$ cat config.mk
export PLATFORM = asap7
export DESIGN_NAME = fb_pixel_writer
export DESIGN_NICKNAME = d
export VERILOG_FILES = /design/src/rtl/fb_pixel_writer.sv
export SDC_FILE = /design/constraint.sdc
export NUM_CORES = 1
export LEC_CHECK = 0
export BUFFER_PORTS_ARGS = -buffer_cell BUFx2_ASAP7_75t_R
export CAP_MARGIN = 20
export CORE_UTILIZATION = 55
export CORNER = TC
export CTS_BUF_LIST = BUFx8_ASAP7_75t_R
export DETAILED_ROUTE_END_ITERATION = 10
export PLACE_DENSITY = 0.78
export RECOVER_POWER = 100
export REMOVE_ABC_BUFFERS = 1
export SYNTH_ARGS = -nofsm -noshare
export SYNTH_HDL_FRONTEND = slang
export SYNTH_SLANG_ARGS = --single-unit
$ cat constraint.sdc
# times in ps, capacitances in fF
create_clock -name clk -period 1332 [get_ports clk]
set_input_delay 66.6 -clock clk [delete_from_list [all_inputs] [get_ports clk]]
set_output_delay 66.6 -clock clk [all_outputs]
set_load 2 [all_outputs]
$ cat src/rtl/fb_pixel_writer.sv
// Renderer pixel sink: buffers on-screen pixels in a FIFO, drains them to the framebuffer through req/gnt.
// Accept-to-mem_we is 3 cycles with grant held; in_ready drops while the FIFO is full.

module fb_fifo #(
    parameter int WIDTH = 8,
    parameter int DEPTH = 16
) (
    input  logic                   clk,
    input  logic                   reset,
    input  logic                   push_vld,
    output logic                   push_rdy,
    input  logic [WIDTH-1:0]       push_dat,
    output logic                   pop_vld,
    input  logic                   pop_rdy,
    output logic [WIDTH-1:0]       pop_dat,
    output logic [$clog2(DEPTH):0] count
);
    // Generic circular-buffer FIFO with occupancy counter.
    // Zero-latency head visibility; push_rdy is low when full, regardless of a same-cycle pop.

    localparam int PW = $clog2(DEPTH);
    localparam logic [PW:0] FULL_CNT = (PW + 1)'(DEPTH);

    logic [WIDTH-1:0] mem_q [DEPTH];
    logic [PW-1:0]    wr_ptr_q, wr_ptr_d;
    logic [PW-1:0]    rd_ptr_q, rd_ptr_d;
    logic [PW:0]      count_q, count_d;
    logic             push_fire, pop_fire;

    always_comb begin
        push_rdy  = (count_q != FULL_CNT);
        pop_vld   = (count_q != '0);
        pop_dat   = mem_q[rd_ptr_q];
        count     = count_q;
        push_fire = push_vld & push_rdy;
        pop_fire  = pop_rdy & pop_vld;

        wr_ptr_d = wr_ptr_q;
        rd_ptr_d = rd_ptr_q;
        count_d  = count_q;
        if (push_fire) begin
            wr_ptr_d = wr_ptr_q + 1'b1;
        end
        if (pop_fire) begin
            rd_ptr_d = rd_ptr_q + 1'b1;
        end
        case ({push_fire, pop_fire})
            2'b10:   count_d = count_q + 1'b1;
            2'b01:   count_d = count_q - 1'b1;
            default: count_d = count_q;
        endcase
    end

    always_ff @(posedge clk) begin
        if (reset) begin
            wr_ptr_q <= '0;
            rd_ptr_q <= '0;
            count_q  <= '0;
        end else begin
            wr_ptr_q <= wr_ptr_d;
            rd_ptr_q <= rd_ptr_d;
            count_q  <= count_d;
        end
    end

    // Storage needs no reset: entries are only read once the counter says they are valid.
    always_ff @(posedge clk) begin
        if (push_fire) begin
            mem_q[wr_ptr_q] <= push_dat;
        end
    end

endmodule

module fb_pixel_writer #(
    parameter int COLOR_W  = 3,
    parameter int DEPTH    = 16,
    parameter int SCREEN_W = 320,
    parameter int SCREEN_H = 240
) (
    input  logic               clk,
    input  logic               reset,
    input  logic               in_valid,
    input  logic [8:0]         in_x,
    input  logic [7:0]         in_y,
    input  logic [COLOR_W-1:0] in_color,
    output logic               in_ready,
    output logic               mem_req,
    input  logic               mem_gnt,
    output logic               mem_we,
    output logic [16:0]        mem_addr,
    output logic [COLOR_W-1:0] mem_data,
    output logic               idle,
    output logic [15:0]        drop_count
);
    // Coordinate-to-address conversion, off-screen filtering and grant-driven drain FSM.
    // Pops only in cycles with mem_gnt high, so a grant drop leaves the head queued.

    localparam int ENT_W = 17 + COLOR_W;
    localparam int CW    = $clog2(DEPTH) + 1;
    localparam logic [8:0] X_LIM = 9'(SCREEN_W);
    localparam logic [7:0] Y_LIM = 8'(SCREEN_H);

    typedef enum logic [1:0] {
        S_IDLE,
        S_WAIT_GNT,
        S_WRITE
    } state_t;

    state_t           state_q, state_d;
    logic             mem_req_q, mem_req_d;
    logic [15:0]      drop_count_q, drop_count_d;

    logic             on_screen;
    logic             accept;
    logic             push_vld;
    logic             push_rdy;
    logic             pop_vld;
    logic             last_pop;
    logic [16:0]      lin_addr;
    logic [ENT_W-1:0] head_dat;
    logic [CW-1:0]    fifo_count;

    always_comb begin
        on_screen = (in_x < X_LIM) && (in_y < Y_LIM);
        // y*320 as y*256 + y*64, all terms widened to 17 bits before the add.
        lin_addr  = {1'b0, in_y, 8'b0} + {3'b0, in_y, 6'b0} + {8'b0, in_x};
        in_ready  = push_rdy & ~reset;
        accept    = in_valid & in_ready;
        push_vld  = accept & on_screen;

        mem_we    = (state_q == S_WRITE) & mem_gnt & pop_vld & ~reset;
        mem_addr  = mem_we ? head_dat[ENT_W-1:COLOR_W] : '0;
        mem_data  = mem_we ? head_dat[COLOR_W-1:0] : '0;
        mem_req   = mem_req_q;
        idle      = ~pop_vld & (state_q == S_IDLE);
        drop_count = drop_count_q;

        last_pop  = mem_we & ~push_vld & (fifo_count == CW'(1));

        drop_count_d = drop_count_q;
        if (accept && !on_screen && (drop_count_q != 16'hFFFF)) begin
            drop_count_d = drop_count_q + 16'd1;
        end
    end

    fb_fifo #(
        .WIDTH (ENT_W),
        .DEPTH (DEPTH)
    ) u_fifo (
        .clk      (clk),
        .reset    (reset),
        .push_vld (push_vld),
        .push_rdy (push_rdy),
        .push_dat ({lin_addr, in_color}),
        .pop_vld  (pop_vld),
        .pop_rdy  (mem_we),
        .pop_dat  (head_dat),
        .count    (fifo_count)
    );

    always_comb begin
        state_d = state_q;
        case (state_q)
            S_IDLE: begin
                if (pop_vld) begin
                    state_d = S_WAIT_GNT;
                end
            end
            S_WAIT_GNT: begin
                if (mem_gnt) begin
                    state_d = S_WRITE;
                end
            end
            S_WRITE: begin
                // Leaving on the last pop lets idle rise right after the FIFO empties.
                if (!mem_gnt || !pop_vld || last_pop) begin
                    state_d = S_IDLE;
                end
            end
            default: state_d = S_IDLE;
        endcase
        mem_req_d = (state_d != S_IDLE);
    end

    always_ff @(posedge clk) begin
        if (reset) begin
            state_q      <= S_IDLE;
            mem_req_q    <= 1'b0;
            drop_count_q <= '0;
        end else begin
            state_q      <= state_d;
            mem_req_q    <= mem_req_d;
            drop_count_q <= drop_count_d;
        end
    end

endmodule

==> results of run 1 <==
## cell type report
type                            instances  area (µm²)  area share [%]
Multi-Input combinational cell       1328         127            48.5
Sequential cell                       356         104            39.8
Clock buffer                           56        9.80            3.75
Inverter                              212        9.27            3.55
Timing Repair Buffer                   79        5.95            2.28
Tap cell                              158        4.61            1.76
Clock inverter                         21        1.15           0.441
## worst min-delay path by stage
stage,startpoint,end,slack (ps),depth (start not counted)
floorplan,drop_count[15]$_SDFFE_PP0P_,drop_count[14]$_SDFFE_PP0P_,56,1
detailed placement,drop_count[15]$_SDFFE_PP0P_,drop_count[14]$_SDFFE_PP0P_,60,1
finish,mem_gnt,state_q[0]$_SDFF_PP0_,12,3
global placement,drop_count[15]$_SDFFE_PP0P_,drop_count[14]$_SDFFE_PP0P_,59,1
global route,mem_gnt,state_q[0]$_SDFF_PP0_,10,3
CTS,mem_gnt,state_q[0]$_SDFF_PP0_,10,3
## cells in the mapped netlist, types with 2 or more instances
cell	n
AO21x2	8
BUFx3	9
DFFHQNx1	356
BUFx2	159
AO21x1	325
NOR2x1	166
NOR3x1	2
AOI211x1	2
BUFx4f	2
OAI21x1	3
AND4x1	9
OA211x2	165
AND3x1	100
OA21x2	113
MAJx2	2
XOR2x2	6
AND2x2	74
AO221x1	4
AO22x1	3
BUFx6f	2
FAx1	3
INVx1	212
XNOR2x2	15
OR5x1	4
AO211x2	2
NAND2x1	216
AND5x1	3
OR3x1	68
AOI21x1	4
OR4x1	9
OR2x2	17
## report_power, final
part           internal [mW]  leakage, nW  total (mW)  switching (mW)
clock network          0.145         14.3       0.261           0.116
registers              0.350         77.7       0.363          0.0130
logic                 0.0505          169      0.0952          0.0446
total                  0.546          261       0.720           0.174
## cells by family (layout without fill, tap and decap cells)
| logic type | count (synthesis) | after routing | synth area share [%] |
|---|---|---|---|
| AND/OR/NAND/NOR | 671 | 671 | 23.5 |
| XOR/XNOR | 22 | 22 | 1.40 |
| flip-flops | 356 | 356 | 41.1 |
| adder cells (fa/ha/maj) | 5 | 5 | 0.346 |
| buffers and inverters | 384 | 368 | 8.78 |
| AO/OA/AOI/OAI | 630 | 630 | 24.9 |
## layer usage
| layer | global-route usage, % | vias to the layer above | routed length (µm) | share of wire, % |
|---|---|---|---|---|
| M1 | - | 6791 | - | - |
| M2 | 28.4 | 9762 | 2000 | 36 |
| M3 | 23.8 | 1266 | 2660 | 48 |
| M4 | 3.09 | 112 | 749 | 14 |
| M5 | 1.68 | 0 | 97 | 1.8 |
| M6 | 0 | 0 | 0 | 0 |
| M7 | 0 | - | 0 | 0 |
## state kept, by name, indices dropped and copies added, names as in the netlist, named ones only
register	cells
u_fifo.mem_q	320
mem_req	1
u_fifo.wr_ptr_q	4
drop_count	16
u_fifo.rd_ptr_q	4
u_fifo.count	5
state_q	2
## worst max-delay path: stages, from the launching register on
cell,delay (ps)
DFFHQNx1,256
INVx1,138
BUFx2,94
OA211x2,71
OR3x1,30
OA211x2,37
OA21x2,28
BUFx2,25
==> run_results.csv, run 1 <==
group,metric,value,unit
outcome,status,"complete, but fails checks",
outcome,violations,"capacitance limit, slew limit",
worst_setup_path,r2r_end,"u_fifo.mem_q[2][8]$_DFFE_PP_",
yosys,synth-seq-cells,356,
yosys,syn_avg_cell_area,0.122,µm²
worst_setup_path,endpoint,"mem_addr[8]",
cells_and_area,num-fill-cells,2286,
power,power_density,2760,mW/mm²
clock_tree,clk_pin_slew_worst_paths,16,ps
drt,drt_iter0_drc,469,
place,dpl-instance-area,250,µm²
yosys,synthesis.area,253,µm²
cells_and_area,instances_no_fill,2210,
worst_setup_path,timing.rr.start,"u_fifo.count[2]$_SDFFE_PP0P_",
drt,drt-vias-per-instance,8.11,
yosys,synth_ff_type,"DFFHQNx1",
sta,drv_slew,63,
worst_setup_path,cp_max_fo,62,
sta,fin_skew,5.65,ps
cells_and_area,fin_nets,2046,
run,drv_cap,1,
grt,grt_pass1_vias,15639,
grt,grt_usage,11.7,%
drt,vias,17931,
sta,grt_setup_unrepaired,"no",
drt,wl_per_cell,2.49,µm
clock_tree,clockBufferDepth,3,
worst_setup_path,startpoint_type,"flop",
worst_setup_path,arrival,790,ps
place,post-place-ws,769,ps
die,initial_core_util,55.4,%
min_path,hold_path.class,"primary input to flop",
clock_tree,clockRootBuffer,"BUFx8",
clock_tree,clk_latency,87,ps
sta,finalCriticalPeriod,857,ps
worst_setup_path,crit_type,"flop to primary output",
yosys,yosysWarnings,1,
die,io_pins,64,
die,core,456,µm²
place,dp_hpwl,3170,µm
power,p_total,720,µW
power,peakVddDrop,1.21,mV
yosys,synth_area_leaders,"DFFHQNx1 (41%), AO21x1 (11%), OA211x2 (7.6%)",
die,fp.dieArea,549,µm²
place,gp_congestion,0.555,
worst_setup_path,crit_required,1265,ps
cells_and_area,layout_common_cells,"DFFHQNx1 (354), AO21x1 (325), INVx1 (223)",
worst_setup_path,r2r_cells,8,
power,power.leakage,261,nW
sta,setup_viol_count_final,0,
worst_setup_path,r2r_slack,786,ps
yosys,synthArstFlopShare,0,%
sta,worst_slack,475,ps
clock_tree,htreeDepth,2,
drt,ant_nets,0,
grt,grt.overflow.total,0,
sta,worstMarginPinSlew,507,ps
clock_tree,cts_buffers,42,
cells_and_area,diodes,0,
cells_and_area,syn2layout_area_growth,3.42,%
yosys,yosys.area.top_type,"DFFHQNx1",
die,fp.dieW,23.4,µm
yosys,yosysSeqAreaShare,41.1,%
drt,drc,0,
clock_tree,ctsResizeCount,0,
grt,grt_pass1_wl,8320,µm
sta,fmax,1170,MHz
sta,slew_headroom,-58.4,%
cells_and_area,fin_util,57.3,%
die,core.rowCount,79,
yosys,synth_top_area_share,41.1,%
drt,wl,5510,µm
sta,holdWs,12.5,ps
yosys,yosys.cell_types.count,36,
place,io_buffer_count,63,
sta,final_hold_viol_count,0,
clock_tree,cts_setup_buffers,0,
worst_setup_path,end_kind,"primary output",
cells_and_area,mostFrequentLayoutCell,"DFFHQNx1",
sta,fin_crit_sh,64.3,%
yosys,postSynthCellCount,2068,
place,placed_cells,2133,
grt,grt_max_degree,122,
clock_tree,tritoncts,"built",
cells_and_area,drive_above_1_share,26.8,%
clock_tree,cts_sinks,356,
die,die_y,23.4,µm
drt,firstDrtPassIters,4,
clock_tree,postCtsHoldBufs,0,
cells_and_area,final_area,261,µm²
sta,finalSetupTns,0,ps
Power figures use the tool's default switching activity.
==> run 2: changes to the inputs <==
--- a/config.mk
+++ b/config.mk
@@ -5,6 +5,7 @@
 export SDC_FILE = /design/constraint.sdc
 export NUM_CORES = 1
 export LEC_CHECK = 0
+export ABC_AREA = 1
 export BUFFER_PORTS_ARGS = -buffer_cell BUFx2_ASAP7_75t_R
 export CAP_MARGIN = 20
 export CORE_UTILIZATION = 55
==> constraint.sdc (replaced) <==
# times in ps, capacitances in fF
create_clock -name clk -period 800 [get_ports clk]
set_input_delay 40 -clock clk [delete_from_list [all_inputs] [get_ports clk]]
set_output_delay 40 -clock clk [all_outputs]
set_load 2 [all_outputs]
==> run_results.csv, run 2 <==
group,metric,value,unit
worst_setup_path,startpoint_type,"flop",
grt,grt_max_degree,151,
drt,wl,5550,µm
sta,slew_headroom,-75.6,%
drt,wl_m3,2830,µm
cells_and_area,syn2layout_area_growth,2.85,%
power,power.leakage,251,nW
drt,firstDrtPassIters,5,
outcome,status,"complete, but fails checks",
clock_tree,clockRootBuffer,"BUFx8",
clock_tree,cts_buffers,43,
yosys,yosysSeqAreaShare,40.5,%
yosys,synth-seq-cells,356,
clock_tree,cts_setup_buffers,0,
sta,finalSetupTns,0,ps
clock_tree,tritoncts,"built",
grt,grt_pass1_wl,8650,µm
worst_setup_path,r2r_slack,169,ps
worst_setup_path,cpMostUsedCell,"AO21x1",
clock_tree,clockBufferDepth,3,
clock_tree,htreeDepth,2,
cells_and_area,regMostFlops,"u_fifo.mem_q",
drt,m2Wirelength,1950,µm
yosys,synth_ff_type,"DFFHQNx1",
place,dpl-instance-area,253,µm²
yosys,yosys.area.top_type,"DFFHQNx1",
cells_and_area,diodes,0,
yosys,synthesis.area,256,µm²
sta,fin_crit_sh,80.3,%
yosys,yosysMostFrequentCell,"AO21x1",
clock_tree,cts_sinks,356,
power,p_total,1.22,mW
sta,finalCriticalPeriod,642,ps
clock_tree,postCtsHoldBufs,20,
worst_setup_path,cp_max_fo,97,
cells_and_area,seq_area,104,µm²
yosys,syn_avg_cell_area,0.130,µm²
cells_and_area,fin_util,57.4,%
place,placed_cells,2033,
run,drv_cap,1,
min_path,min_to,"drop_count[12]$_SDFFE_PP0P_",
worst_setup_path,r2r_cells,10,
cells_and_area,instances_no_fill,2126,
min_path,min_from,"reset",
die,core.rowCount,79,
worst_setup_path,path_buf_inv,3,
grt,grt_usage,11.9,%
yosys,yosysWarnings,1,
worst_setup_path,max_stage_delay,146,ps
outcome,violations,"capacitance limit, slew limit",
cells_and_area,mostFrequentLayoutCell,"AO21x1",
worst_setup_path,arrival,602,ps
sta,final_hold_viol_count,0,
worst_setup_path,cp_num_cells,8,
cells_and_area,final_area,264,µm²
clock_tree,clk_latency,85,ps
cells_and_area,fin_nets,1967,
sta,grt_setup_unrepaired,"no",
place,io_buffer_count,63,
worst_setup_path,crit_chain,"INVx2 > BUFx2 > AO21x1 > AO21x1 > AO21x1 > AO21x1 > AOI21x1 > BUFx2",
die,fp.dieW,23.6,µm
worst_setup_path,end_kind,"primary output",
grt,grt_pass1_vias,16756,
sta,worstMarginPinSlew,562,ps
cells_and_area,num-fill-cells,2319,
yosys,synth_commonest_cells,"AO21x1 (743), DFFHQNx1 (356), OAI21x1 (311), BUFx2 (147), INVx1 (79)",
yosys,postSynthCellCount,1968,
drt,drt_iter0_drc,461,
yosys,synth_area_leaders,"DFFHQNx1 (40%), AO21x1 (25%), OAI21x1 (14%)",
yosys,synthArstFlopShare,0,%
worst_setup_path,timing.rr.start,"u_fifo.count[1]$_SDFFE_PP0P_",
sta,setup_viol_count_final,0,
die,fp.dieArea,557,µm²
cells_and_area,layout_common_cells,"AO21x1 (743), DFFHQNx1 (354), OAI21x1 (311)",
sta,drv_slew,294,
power,peakVddDrop,3.03,mV
drt,drt-vias-per-instance,8.43,
min_path,hold_path.class,"primary input to flop",
cells_and_area,multi_input_area,131,µm²
worst_setup_path,crit_type,"flop to primary output",
drt,vias,17927,
place,gp_congestion,0.541,
sta,fmax,1560,MHz
grt,grt.overflow.total,0,
drt,wl_per_cell,2.61,µm
yosys,yosys.cell_types.count,34,
drt,ant_nets,0,
die,core,460,µm²
sta,fin_skew,4.94,ps
cells_and_area,drive_above_1_share,13.0,%
place,dp_hpwl,3100,µm
min_path,holdPathStages,3,
power,power_density,4610,mW/mm²
die,die_y,23.6,µm
clock_tree,clk_pin_slew_worst_paths,15,ps
drt,wl_m4,627,µm
die,initial_core_util,55.8,%
worst_setup_path,crit_slowest_cell,"INVx2",
cells_and_area,largest_register_ffs,320,
worst_setup_path,crit_required,760,ps
die,io_pins,64,
clock_tree,ctsResizeCount,0,
worst_setup_path,cp_top_family,"buffers and inverters",
drt,drc,0,
worst_setup_path,r2r_end,"u_fifo.mem_q[3][16]$_DFFE_PP_",
yosys,synth_top_area_share,40.5,%
[run 2: per-stage QoR]
stage          hold WS, ps  setup slack (ps)
3_3_place_gp          50.7               353
6_report              10.3               158
3_5_place_dp          51.2               345
4_1_cts               6.86               259
5_1_grt               7.20               137
2_1_floorplan         34.7              -419
[run 2: power breakdown]
part	switching, mW	leakage [nW]	internal, mW	total [mW]
clock	0.189	14.4	0.248	0.437
sequential	0.0196	77.2	0.588	0.608
combinational	0.0962	160	0.0759	0.172
[run 2: how the worst max path moves through the flow]
stage | start | endpoint
after floorplan | flop | mem_addr[14]
after global placement | reset | u_fifo.mem_q[1][17]$_DFFE_PP_
after detailed placement | reset | u_fifo.mem_q[1][17]$_DFFE_PP_
after CTS | u_fifo.count[1]$_SDFFE_PP0P_ | mem_addr[12]
after global routing | flop | mem_data[0]
final | flop | mem_data[0]
[run 2: routing by layer]
layer / GRT usage (%) / up-vias
M6: 0 / 0
M5: 2.49 / 2
M4: 2.43 / 134
M7: 0 / -
M1: - / 6771
M3: 25.4 / 1087
M2: 27.3 / 9933
[run 2: layout make-up]
cell class,instances,area share [%]
timing repair buffer,105,3.19
clock buffer,58,3.85
sequential,356,39.4
clock inverter,15,0.287
tap,158,1.75
inverter,97,1.74
multi-input combinational,1337,49.8
[run 2: cell families (layout without fill, tap and decap cells)]
group	Yosys count	count (layout)	synth area share (%)
compound gates	1140	1140	43.4
xor+xnor	25	25	1.56
fa+ha+maj	3	3	0.239
buf+inv	275	275	7.99
flops	356	356	40.5
simple gates	169	169	6.33
[run 2: worst min-delay path: cells and delay by family]
family          cells  cell delay [ps]
buf+inv             2               52
compound gates      1               15
==> run 3: changes to the inputs <==
--- a/config.mk
+++ b/config.mk
@@ -12,7 +12,7 @@
 export CORNER = TC
 export CTS_BUF_LIST = BUFx8_ASAP7_75t_R
 export DETAILED_ROUTE_END_ITERATION = 10
-export PLACE_DENSITY = 0.78
+export PLACE_DENSITY = 0.81
 export RECOVER_POWER = 100
 export REMOVE_ABC_BUFFERS = 1
 export SYNTH_ARGS = -nofsm -noshare
==> constraint.sdc (replaced) <==
# times in ps, capacitances in fF
create_clock -name clk -period 580 [get_ports clk]
set_input_delay 29 -clock clk [delete_from_list [all_inputs] [get_ports clk]]
set_output_delay 29 -clock clk [all_outputs]
set_load 2 [all_outputs]
==> run_results.csv, run 3 (synthesis results as in run 2) <==
group,metric,value,unit
outcome,status,"completed",
cells_and_area,num-fill-cells,2304,
clock_tree,clockBufferDepth,3,
cells_and_area,largest_register_ffs,320,
place,post-place-ws,173,ps
power,p_total,1.66,mW
sta,drv_slew,0,
cells_and_area,drive_above_1_share,13.8,%
power,power_density,6280,mW/mm²
worst_setup_path,end_kind,"flop",
grt,grt_pass1_vias,16772,
drt,drc,0,
die,initial_core_util,55.8,%
grt,grt_usage,12.2,%
grt,grt.overflow.total,0,
worst_setup_path,r2r_end,"u_fifo.mem_q[9][7]$_DFFE_PP_",
worst_setup_path,cp_max_fo,24,
drt,wl_per_cell,2.67,µm
sta,fin_crit_sh,90.9,%
place,dp_hpwl,3230,µm
min_path,holdPathStages,4,
worst_setup_path,crit_type,"flop to flop",
drt,wl,5730,µm
drt,firstDrtPassIters,4,
cells_and_area,diodes,0,
die,io_pins,64,
die,fp.dieW,23.6,µm
worst_setup_path,arrival,599,ps
die,core,460,µm²
grt,grt_max_degree,151,
worst_setup_path,r2r_slack,53,ps
worst_setup_path,crit_slowest_cell,"INVx1",
sta,worst_slack,52.8,ps
clock_tree,htreeDepth,2,
sta,finalCriticalPeriod,527,ps
worst_setup_path,timing.rr.start,"u_fifo.count[4]$_SDFFE_PP0P_",
clock_tree,clockRootBuffer,"BUFx8",
place,gp_congestion,0.556,
drt,drt_iter0_drc,604,
die,fp.dieArea,557,µm²
clock_tree,clk_latency,85,ps
sta,worstMarginPinSlew,299,ps
worst_setup_path,r2r_cells,10,
worst_setup_path,crit_required,651,ps
die,core.rowCount,79,
sta,fmax,1900,MHz
clock_tree,cts_buffers,42,
min_path,min_from,"in_color[0]",
worst_setup_path,max_stage_delay,114,ps
run,drv_cap,0,
cells_and_area,mostFrequentLayoutCell,"AO21x1",
cells_and_area,layout_common_cells,"AO21x1 (743), DFFHQNx1 (354), OAI21x1 (311)",
cells_and_area,regMostFlops,"u_fifo.mem_q",
place,io_buffer_count,63,
sta,fin_skew,4.98,ps
clock_tree,cts_sinks,356,
drt,ant_nets,0,
sta,slew_headroom,6.64,%
sta,final_hold_viol_count,0,
clock_tree,clk_pin_slew_worst_paths,15,ps
worst_setup_path,startpoint_type,"flop",
grt,grt_pass1_wl,8860,µm
worst_setup_path,crit_chain,"INVx3 > AND3x1 > AOI21x1 > NAND2x2 > NOR2x1 > NAND2x2 > NOR2x1 > AND2x2 > INVx1 > OAI21x1",
worst_setup_path,cp_top_family,"simple AND/OR/NAND/NOR gates",
drt,vias,18260,
cells_and_area,fin_util,57.6,%
power,peakVddDrop,3.13,mV
worst_setup_path,path_buf_inv,2,
drt,drt-vias-per-instance,8.52,
cells_and_area,instances_no_fill,2144,
min_path,min_to,"u_fifo.mem_q[7][0]$_DFFE_PP_",
place,placed_cells,2037,
power,power.leakage,253,nW
sta,grt_setup_unrepaired,"no",
cells_and_area,syn2layout_area_growth,3.28,%
die,die_y,23.6,µm
cells_and_area,fin_nets,1983,
clock_tree,tritoncts,"built",
sta,setup_viol_count_final,0,
min_path,hold_path.class,"primary input to flop",
-- run 3: worst max-delay path by stage --
stage,end,from,depth (start not counted),slack [ps]
after global routing,u_fifo.mem_q[9][7]$_DFFE_PP_,u_fifo.count[4]$_SDFFE_PP0P_,10,38
after CTS,mem_addr[12],flop,8,96
final,u_fifo.mem_q[9][7]$_DFFE_PP_,u_fifo.count[4]$_SDFFE_PP0P_,10,53
after floorplan,mem_addr[14],flop,6,-628
after global placement,u_fifo.mem_q[3][17]$_DFFE_PP_,in_y[0],11,181
after detailed placement,u_fifo.mem_q[7][17]$_DFFE_PP_,in_y[0],11,173
-- run 3: through the flow --
step / area (µm²) / TNS, ps / hold slack (ps)
after floorplan: 241 / -12589 / 23.7
after global placement: 253 / 0 / 50.5
after detailed placement: 253 / 0 / 51.1
after CTS: 266 / 0 / 3.24
after global routing: 265 / 0 / 1.51
final: 265 / 0 / 6.12
-- run 3: cell type report --
| class | instances | area (µm²) | area share, % |
|---|---|---|---|
| clock buffers | 56 | 9.80 | 3.70 |
| clock inverters | 18 | 0.802 | 0.303 |
| inverters | 97 | 4.51 | 1.70 |
| multi-input cells | 1337 | 131 | 49.6 |
| flip-flops and latches | 356 | 104 | 39.2 |
| well taps | 158 | 4.61 | 1.74 |
| repair buffers | 122 | 9.86 | 3.72 |
-- run 3: power by group --
part / leakage (nW) / switching (mW) / total [mW] / internal, mW
Sequential: 77.2 / 0.0268 / 0.838 / 0.811
Clock: 13.9 / 0.257 / 0.588 / 0.330
Combinational: 162 / 0.133 / 0.239 / 0.106
-- run 3: metal layers --
metal	up-vias	routed length [µm]	track usage [%]
M1	6805	-	-
M2	10015	1960	28.2
M3	1305	2910	26.0
M4	135	726	2.99
M5	0	136	2.18
M6	0	0	0
M7	-	0	0
-- run 3: worst reg2reg max path: cells and delay by family (launching register included) --
| kind | cells | stage delay [ps] |
|---|---|---|
| buf+inv | 2 | 129 |
| compound gates | 2 | 54 |
| simple gates | 6 | 268 |
| flops | 1 | 63 |
-- run 3: what timing repair did --
action,CTS,global route
hold buffers,33,0
gates resized for setup,0,0
setup buffers,0,0
endpoints found under the hold margin,23,0
